===== src/rtl/nx_axbs_acc_if.sv =====
// Product-beat input and result output bundle for nx_axbs_acc.
// slave is the accumulator's view; master is the producer/consumer side.
interface nx_axbs_acc_if #(
  parameter int PROD_W = 64,
  parameter int OUT_W  = 32
);
  logic              in_valid;
  logic              in_ready;
  logic [PROD_W-1:0] in_data;
  logic              in_first;
  logic              in_last;
  logic              out_valid;
  logic              out_ready;
  logic [OUT_W-1:0]  out_data;
  logic              out_sat;
  logic              err_seq;

  modport master (
    output in_valid, in_data, in_first, in_last, out_ready,
    input  in_ready, out_valid, out_data, out_sat, err_seq
  );

  modport slave (
    input  in_valid, in_data, in_first, in_last, out_ready,
    output in_ready, out_valid, out_data, out_sat, err_seq
  );
endinterface


===== src/rtl/nx_axbs_acc.sv =====
// Dot-product accumulator for signed multiplier products.
// Rounds, shifts and saturates each vector sum onto a valid/ready port.
module nx_axbs_acc #(
  parameter int PROD_W = 64,
  parameter int ACC_W  = 72,
  parameter int SHIFT  = 16,
  parameter int OUT_W  = 32
) (
  input  logic         clk,
  input  logic         rst,
  nx_axbs_acc_if.slave bus
);
  typedef enum logic {IDLE, ACCUM} state_t;

  localparam logic [ACC_W:0] ONE  = (ACC_W+1)'(1);
  localparam int             RSH  = (SHIFT > 0) ? SHIFT - 1 : 0;
  localparam logic [ACC_W:0] RND  = (SHIFT > 0) ? (ONE << RSH) : '0;
  localparam logic [ACC_W:0] MAXV = (ONE << (OUT_W - 1)) - ONE;
  localparam logic [ACC_W:0] MINV = ~MAXV;

  state_t            state;
  logic [ACC_W-1:0]  acc;
  logic [ACC_W-1:0]  fin;
  logic              fin_valid;
  logic [ACC_W-1:0]  base;
  logic [ACC_W-1:0]  sum;
  logic              out_en;
  logic              fire;
  logic              move;
  logic signed [ACC_W:0] rnd;
  logic signed [ACC_W:0] r;
  logic [OUT_W-1:0]  res;
  logic              res_sat;

  assign out_en      = !bus.out_valid || bus.out_ready;
  assign bus.in_ready = !fin_valid || out_en;
  assign fire        = bus.in_valid && bus.in_ready;
  assign move        = fin_valid && out_en;

  // a first beat restarts the sum even mid-vector
  assign base = (state == ACCUM && !bus.in_first) ? acc : '0;
  assign sum  = base + ACC_W'($signed(bus.in_data));

  // one extra bit keeps the rounding add from wrapping
  assign rnd = $signed({fin[ACC_W-1], fin} + RND);
  assign r   = rnd >>> SHIFT;

  always_comb begin
    res     = r[OUT_W-1:0];
    res_sat = 1'b0;
    if (r > $signed(MAXV)) begin
      res     = MAXV[OUT_W-1:0];
      res_sat = 1'b1;
    end else if (r < $signed(MINV)) begin
      res     = MINV[OUT_W-1:0];
      res_sat = 1'b1;
    end
  end

  always_ff @(posedge clk or posedge rst) begin
    if (rst) begin
      state         <= IDLE;
      acc           <= '0;
      fin           <= '0;
      fin_valid     <= 1'b0;
      bus.out_valid <= 1'b0;
      bus.out_data  <= '0;
      bus.out_sat   <= 1'b0;
      bus.err_seq   <= 1'b0;
    end else begin
      if (fire) begin
        if (state == ACCUM && bus.in_first)
          bus.err_seq <= 1'b1;
        if (bus.in_last) begin
          fin   <= sum;
          state <= IDLE;
        end else begin
          acc   <= sum;
          state <= ACCUM;
        end
      end
      if (fire && bus.in_last)
        fin_valid <= 1'b1;
      else if (move)
        fin_valid <= 1'b0;
      if (move) begin
        bus.out_valid <= 1'b1;
        bus.out_data  <= res;
        bus.out_sat   <= res_sat;
      end else if (bus.out_ready) begin
        bus.out_valid <= 1'b0;
      end
    end
  end
endmodule


===== src/flat_wrapper.sv =====
// flat-port wrapper written by rule: the top's interface ports become plain ports
module nx_axbs_acc_flat 
#(
  parameter int PROD_W = 64,
  parameter int ACC_W  = 72,
  parameter int SHIFT  = 16,
  parameter int OUT_W  = 32
)
  (clk, rst, bus_in_valid, bus_in_data, bus_in_first, bus_in_last, bus_out_ready, bus_in_ready, bus_out_valid, bus_out_data, bus_out_sat, bus_err_seq);
  nx_axbs_acc_if #(.PROD_W(PROD_W), .OUT_W(OUT_W)) bus_i ();
  input  logic clk;
  input  logic rst;
  input wire logic [$bits(bus_i.in_valid)-1:0] bus_in_valid;
  input wire logic [$bits(bus_i.in_data)-1:0] bus_in_data;
  input wire logic [$bits(bus_i.in_first)-1:0] bus_in_first;
  input wire logic [$bits(bus_i.in_last)-1:0] bus_in_last;
  input wire logic [$bits(bus_i.out_ready)-1:0] bus_out_ready;
  output wire logic [$bits(bus_i.in_ready)-1:0] bus_in_ready;
  output wire logic [$bits(bus_i.out_valid)-1:0] bus_out_valid;
  output wire logic [$bits(bus_i.out_data)-1:0] bus_out_data;
  output wire logic [$bits(bus_i.out_sat)-1:0] bus_out_sat;
  output wire logic [$bits(bus_i.err_seq)-1:0] bus_err_seq;
  assign bus_i.in_valid = bus_in_valid;
  assign bus_i.in_data = bus_in_data;
  assign bus_i.in_first = bus_in_first;
  assign bus_i.in_last = bus_in_last;
  assign bus_i.out_ready = bus_out_ready;
  assign bus_in_ready = bus_i.in_ready;
  assign bus_out_valid = bus_i.out_valid;
  assign bus_out_data = bus_i.out_data;
  assign bus_out_sat = bus_i.out_sat;
  assign bus_err_seq = bus_i.err_seq;
  nx_axbs_acc #(.PROD_W(PROD_W), .ACC_W(ACC_W), .SHIFT(SHIFT), .OUT_W(OUT_W)) u_core (.clk(clk), .rst(rst), .bus(bus_i));
endmodule

===== config.mk =====
export PLATFORM = ihp-sg13g2
export DESIGN_NAME = nx_axbs_acc_flat
export DESIGN_NICKNAME = d
export VERILOG_FILES = /design/src/rtl/nx_axbs_acc_if.sv /design/src/rtl/nx_axbs_acc.sv /design/src/flat_wrapper.sv
export SDC_FILE = /design/constraint.sdc
export NUM_CORES = 1
export LEC_CHECK = 0
export ABC_AREA = 1
export BUFFER_PORTS_ARGS = -buffer_cell sg13g2_buf_2
export CELL_PAD_IN_SITES_DETAIL_PLACEMENT = 2
export CELL_PAD_IN_SITES_GLOBAL_PLACEMENT = 2
export CORE_MARGIN = 20
export CORE_UTILIZATION = 38
export CTS_CLUSTER_DIAMETER = 100
export DETAILED_ROUTE_END_ITERATION = 10
export PLACE_DENSITY = 0.85
export SLEW_MARGIN = 20
export SYNTH_ARGS = -nofsm -noshare
export SYNTH_HDL_FRONTEND = slang
export SYNTH_SLANG_ARGS = --single-unit

===== constraint.sdc =====
create_clock -name clk -period 4 [get_ports clk]
set_input_delay 0.4 -clock clk [delete_from_list [all_inputs] [get_ports clk]]
set_output_delay 0.4 -clock clk [all_outputs]
set_load 0.03 [all_outputs]

==> results of run 1 <==
## synth_stat cells
| cell type | count | area share (%) |
|---|---|---|
| a21o_1 | 11 | 0.63 |
| a21oi_1 | 146 | 6.0 |
| a21oi_2 | 1 | 0.065 |
| a221oi_1 | 3 | 0.20 |
| a22oi_1 | 2 | 0.098 |
| and2_1 | 9 | 0.37 |
| and3_1 | 9 | 0.51 |
| buf_1 | 49 | 1.6 |
| buf_16 | 3 | 0.61 |
| buf_4 | 5 | 0.33 |
| buf_8 | 13 | 1.4 |
| dfrbpq_1 | 166 | 37 |
| dlygate4sd2_1 | 1 | 0.065 |
| inv_1 | 285 | 7.0 |
| inv_2 | 12 | 0.39 |
| inv_4 | 1 | 0.049 |
| mux2_1 | 14 | 1.1 |
| nand2_1 | 325 | 11 |
| nand2_2 | 10 | 0.49 |
| nand2b_1 | 29 | 1.2 |
| nand2b_2 | 3 | 0.20 |
| nand3_1 | 105 | 4.3 |
| nand3b_1 | 9 | 0.51 |
| nand4_1 | 9 | 0.44 |
| nor2_1 | 198 | 6.5 |
| nor2_2 | 40 | 2.0 |
| nor2b_1 | 19 | 0.78 |
| nor2b_2 | 31 | 1.8 |
| nor3_1 | 64 | 2.6 |
| nor3_2 | 7 | 0.51 |
| nor4_1 | 7 | 0.34 |
| o21ai_1 | 128 | 5.2 |
| xnor2_1 | 81 | 5.3 |
| xor2_1 | 4 | 0.26 |
## layout make-up
| type | instances | area, um2 |
|---|---|---|
| clock buffers | 49 | 1500 |
| repair buffers | 358 | 3050 |
| flip-flops and latches | 166 | 8140 |
| multi-input cells | 1264 | 11700 |
| clock inverters | 6 | 32.7 |
| fillers | 4001 | 31500 |
| inverters | 298 | 1650 |
## power groups by stage
| stage | logic [uW] | registers [uW] | clock network, uW |
|---|---|---|---|
| global route | 1450 | 2930 | 1900 |
| finish | 1320 | 2900 | 1810 |
| detailed placement | 1230 | 2890 | 0 |
| CTS | 1260 | 2890 | 1810 |
| floorplan | 813 | 2950 | 0 |
| global placement | 1180 | 2880 | 0 |
## worst max path at each step
stage | to | slack, ns
2_1_floorplan | u_core.acc[0] | 0.57
3_3_place_gp | u_core.bus.out_data[30] | -0.07
3_5_place_dp | u_core.bus.out_data[13] | -0.28
4_1_cts | u_core.bus.out_data[26] | -0.03
5_1_grt | u_core.acc[3] | -0.73
6_report | u_core.acc[3] | -0.48
## layer usage
layer   vias to the layer above  global-route usage, %  share of wire (%)  wire, um
Metal2                     6175                   27.5                 58     38800
Metal1                     6486                      -                  -         -
Metal5                        -                      0              0.058        39
Metal3                      312                   14.4                 38     25900
Metal4                        4                  0.379                3.8      2570
## registers in the layout, summed over array words and instances, names as in the netlist
name,cells
u_core.fin_valid,1
u_core.bus.out_valid,1
u_core.bus.out_data,32
u_core.acc,72
u_core.state,1
u_core.bus.out_sat,1
u_core.fin,57
u_core.bus.err_seq,1
## repair_timing
item | in CTS | in global routing
setup endpoints to repair | 32 | 72
pin swaps | 14 | 28
hold buffers | 0 | 0
setup buffers | 59 | 77
gates resized for setup | 19 | 35
## through the flow
step	hold WS, ns	area (um2)	std cells	power, uW	TNS [ns]
floorplan	0.271	22200	1799	3770	0
global placement	0.274	23200	1956	4060	-1.16
detailed placement	0.282	23200	1956	4120	-7.02
CTS	0.151	25300	2070	5960	-0.0619
global route	0.134	26000	2141	6280	-22.53
finish	0.172	26000	2141	6030	-7.41
## cells by family (layout without fill, tap and decap cells)
| family | Yosys count | count (layout) |
|---|---|---|
| DFF | 166 | 166 |
| buffers and inverters | 369 | 711 |
| muxes | 14 | 14 |
| AOI/OAI and AO/OA | 291 | 291 |
| xor gates and xnor gates | 85 | 85 |
| and+or+nand+nor | 874 | 874 |
## critical path: cells and delay by family, from the launching register on
family / cells / cell delay [ns]
buffers and inverters: 43 / 3.35
AND/OR/NAND/NOR: 5 / 0.64
flip-flops: 1 / 0.21
AO/OA/AOI/OAI: 1 / 0.12
==> impl_metrics.json, run 1 <==
{
  "reg2reg_slack_ns": -0.48,
  "yosysSeqAreaShare_pct": 36.6,
  "worstSetupEndpointType": "register",
  "drv_fanout": 1,
  "crit_type": "reg -> reg",
  "final_cell_mix": "nand2_1, inv_1, buf_1",
  "violations": "fanout limit, setup timing",
  "ir_worst_vdd_mv": 9.40,
  "critPathRequiredTime_ns": 4.24,
  "worstPathArrival_ns": 4.72,
  "cpPeakStageDelay_ns": 0.21,
  "clk_pin_slew_ns": 0.03,
  "critPathLaunch": "u_core.state",
  "cp_max_fo": 4,
  "pwr-share-comb_pct": 21.9,
  "pin_count": 106,
  "core_mm2": 0.0575,
  "worstMarginPinSlew_ns": 0.451,
  "max_slew_margin_pct": 82.0,
  "yosys.area_share.simple_pct": 33.1,
  "die_h_um": 282,
  "diodes": 0,
  "clk_latency_ns": 0.38,
  "synth_xor_area_share_pct": 5.56,
  "drt_iter0_markers": 569,
  "dr.pass1.iters": 5,
  "synth_comb_area_leader": "simple AND/OR/NAND/NOR gates",
  "reg2reg_from": "u_core.state",
  "finalSetupViolations": 33,
  "port_buffers": 105,
  "syn-instance-count": 1799,
  "start_util_pct": 38.6,
  "yosysWarnings": 1,
  "syn_avg_cell_area_um2": 12.3,
  "finalNetCount": 2207,
  "clockPowerShare_pct": 30.1,
  "rsz0062_at_grt": "yes",
  "r2r.worst_path.cells": 49,
  "maxCapViolations": 0,
  "routed_via_density": 6.06,
  "grt_pass1_wl_um": 95600,
  "pre_cts_ws_ns": -0.275,
  "cpMaxStageDelayCell": "dfrbpq_2",
  "final_common_cell": "nand2_1",
  "hp-class": "in -> reg",
  "setup_slack_ns": -0.483,
  "post-dp-hpwl_um": 47500,
  "vias": 12977,
  "hold_viol_final": 0,
  "grt_max_degree": 17,
  "num_rows": 63,
  "finClkSkew_ns": 0.0109,
  "synth_compound_area_share_pct": 12.2,
  "root_buffer": "buf_8",
  "muxShareOfSynthArea_pct": 1.14,
  "seq_power_share_pct": 48.0,
  "fin_util_pct": 45.3,
  "max_clock_freq_mhz": 223,
  "overflow": 0,
  "p_int_uw": 4400,
  "synthToLayoutAreaGrowth_pct": 17.3,
  "cts_max_path_buffers": 3,
  "finalCriticalPeriod_ns": 4.48,
  "cts_tree": "done",
  "power_density_mw_per_mm2": 232,
  "hold_depth": 2,
  "grtUsageTotal_pct": 10.2,
  "ant_nets": 0,
  "synth.distinct_cells": 34,
  "die_area_mm2": 0.0794,
  "p_leak_uw": 2.05,
  "drive_gt1_share_pct": 14.5,
  "r2r-end": "u_core.acc[3]",
  "finalMaxSlewViolations": 0,
  "power_switching_share_pct": 27.0,
  "p_switching_uw": 1630,
  "grt_pass1_vias": 13341,
  "fp.dieW_um": 282,
  "wl_um": 67300,
  "cts_sinks": 166,
  "netlist_area_mm2": 0.0222,
  "antenna_found_initial": 0,
  "num_tap_cells": 0,
  "gp_congestion": 0.528,
  "route.detailed.wl_per_inst_um": 31.4,
  "min_from": "bus_out_ready",
  "drc": 0,
  "ctsHtreeMaxLevel": 5,
  "min_to": "u_core.bus.out_valid",
  "cts_made_buffers": 49,
  "crit_path_frequent_cell": "buf_1",
  "synth.net_count": 1869,
  "status": "finished, violations left",
  "synth_seq_cells": 166,
  "fin_crit_sh_pct": 112,
  "crit_path_start_kind": "register"
}
Note: power is estimated with default switching activity, not from simulation.
==> run 2, diff against run 1 <==
--- a/config.mk
+++ b/config.mk
@@ -14,6 +14,7 @@
 export CTS_CLUSTER_DIAMETER = 100
 export DETAILED_ROUTE_END_ITERATION = 10
 export PLACE_DENSITY = 0.85
+export RECOVER_POWER = 25
 export SLEW_MARGIN = 20
 export SYNTH_ARGS = -nofsm -noshare
 export SYNTH_HDL_FRONTEND = slang
==> run 2 against run 1 <==
  * The run still ends with fanout limit, setup timing unresolved
  * Core utilization about the same
  * Worst setup slack better by 0.00053 ns
  * Critical path depth is the same
  * Sequential share of layout area hardly changed
  * Largest cell class unchanged
  * Combinational power about the same
  * Wire length is essentially flat
  * First-iteration DRC count is 0.70% higher
  * Register-to-register slack is essentially flat
==> impl_metrics.json, run 2 (synthesis gave the netlist of run 1 again) <==
{
  "max_flop_register": "u_core.acc",
  "core_mm2": 0.0575,
  "clk_latency_ns": 0.38,
  "drv_fanout": 1,
  "fin_crit_sh_pct": 112,
  "route.detailed.wl_per_inst_um": 31.4,
  "hold_buffers": 0,
  "cp_top_family": "buffers and inverters",
  "dpl.cell_count": 1956,
  "whs_ns": 0.171,
  "die_area_mm2": 0.0794,
  "multiInputGateArea_mm2": 0.0117,
  "cts_sinks": 166,
  "fill_cells": 4004,
  "finalCriticalPeriod_ns": 4.48,
  "pin_count": 106,
  "clk_pin_slew_ns": 0.03,
  "cts_made_buffers": 49,
  "cp_max_fo": 4,
  "grt_max_degree": 17,
  "violations": "fanout limit, setup timing",
  "grt_pass1_wl_um": 95600,
  "hold_viol_final": 0,
  "final_common_cell": "nand2_1",
  "setup_slack_ns": -0.482,
  "gp_congestion": 0.528,
  "num_rows": 63,
  "ctsHtreeMaxLevel": 5,
  "num_tap_cells": 0,
  "routed_via_density": 6.07,
  "finalMaxSlewViolations": 0,
  "largest_reg_flops": 72,
  "instances_no_fill": 2141,
  "cts_max_path_buffers": 3,
  "diodes": 0,
  "p_leak_uw": 2.05,
  "worstMarginPinSlew_ns": 0.451,
  "crit_path_frequent_cell": "buf_1",
  "post-dp-hpwl_um": 47500,
  "vias": 12987,
  "rsz0062_at_grt": "yes",
  "status": "finished, violations left",
  "drt_iter0_markers": 573,
  "crit_path_start_kind": "register",
  "power_density_mw_per_mm2": 232,
  "root_buffer": "buf_8",
  "crit_type": "reg -> reg",
  "final_cell_mix": "nand2_1, inv_1, buf_1",
  "worstSetupEndpointType": "register",
  "cts_tree": "done",
  "critPathRequiredTime_ns": 4.24,
  "dr.pass1.iters": 5,
  "grt_pass1_vias": 13341,
  "maxCapViolations": 0,
  "cpMaxStageDelayCell": "dfrbpq_2",
  "cp_num_buf_inv": 43,
  "overflow": 0,
  "finalNetCount": 2207,
  "ant_nets": 0,
  "start_util_pct": 38.6,
  "finClkSkew_ns": 0.0108,
  "synthToLayoutAreaGrowth_pct": 17.3,
  "drive_gt1_share_pct": 14.4,
  "finalSetupViolations": 33,
  "die_h_um": 282,
  "max_slew_margin_pct": 82.0,
  "max_clock_freq_mhz": 223,
  "worstPathArrival_ns": 4.72,
  "grtUsageTotal_pct": 10.2,
  "wl_um": 67300,
  "ir_worst_vdd_mv": 9.40,
  "fp.dieW_um": 282,
  "hp-class": "in -> reg",
  "cpPeakStageDelay_ns": 0.21,
  "antenna_found_initial": 0,
  "port_buffers": 105,
  "reg_top3": "u_core.acc: 72 flops, u_core.fin: 57 flops, u_core.bus.out_data: 32 flops",
  "seq_area_mm2": 0.00814,
  "drc": 0
}
## run 2: what timing repair did
item	CTS	global route
setup buffers	59	77
setup endpoints to repair	32	72
cloned	0	0
pin swaps	14	28
gates resized for setup	19	35
## run 2: area by class of cell
type / count / share of cell area [%]
Multi-Input combinational cell: 1264 / 44.8
Sequential cell: 166 / 31.2
Clock buffer: 49 / 5.78
Inverter: 298 / 6.33
Clock inverter: 6 / 0.125
Timing Repair Buffer: 358 / 11.7
## run 2: routing by layer
layer,wire (um),GRT usage [%],vias to the layer above
Metal1,-,-,6488
Metal2,39000,27.5,6189
Metal3,25900,14.4,308
Metal4,2360,0.379,2
Metal5,6,0,-
## run 2: final timing paths
kind                       cells after the start          startpoint  slack, ns              endpoint
setup / recovery                              49        u_core.state      -0.48         u_core.acc[3]
hold / removal                                 2       bus_out_ready       0.17  u_core.bus.out_valid
setup reg to reg                              49        u_core.state      -0.48         u_core.acc[3]
hold reg to reg                                1  u_core.bus.err_seq       0.29    u_core.bus.err_seq
max in group asynchronous                      6                 rst       2.36        u_core.acc[12]
min in group asynchronous                      2                 rst       0.57        u_core.acc[42]
## run 2: worst register-to-register path: cells and delay by family, from the launching register on
kind | cells | stage delay [ns]
compound gates | 1 | 0.12
simple gates | 5 | 0.64
flops | 1 | 0.21
buf+inv | 43 | 3.35
## run 2: where the power goes
part,switching [uW],internal [uW]
registers,180,2720
logic,829,492
clock network,621,1190
total,1630,4400
## run 2: through the flow
stage / total power [uW] / TNS [ns] / util, % / worst slack (ns) / cell area (um2)
after floorplan: 3770 / 0 / - / 0.569 / 22200
after global placement: 4060 / -1.16 / 40.4 / -0.0665 / 23200
after detailed placement: 4120 / -7.02 / 40.4 / -0.275 / 23200
after CTS: 5960 / -0.0619 / 44.0 / -0.0287 / 25300
after global routing: 6280 / -22.53 / 45.3 / -0.732 / 26000
final: 6030 / -6.93 / 45.3 / -0.482 / 26000
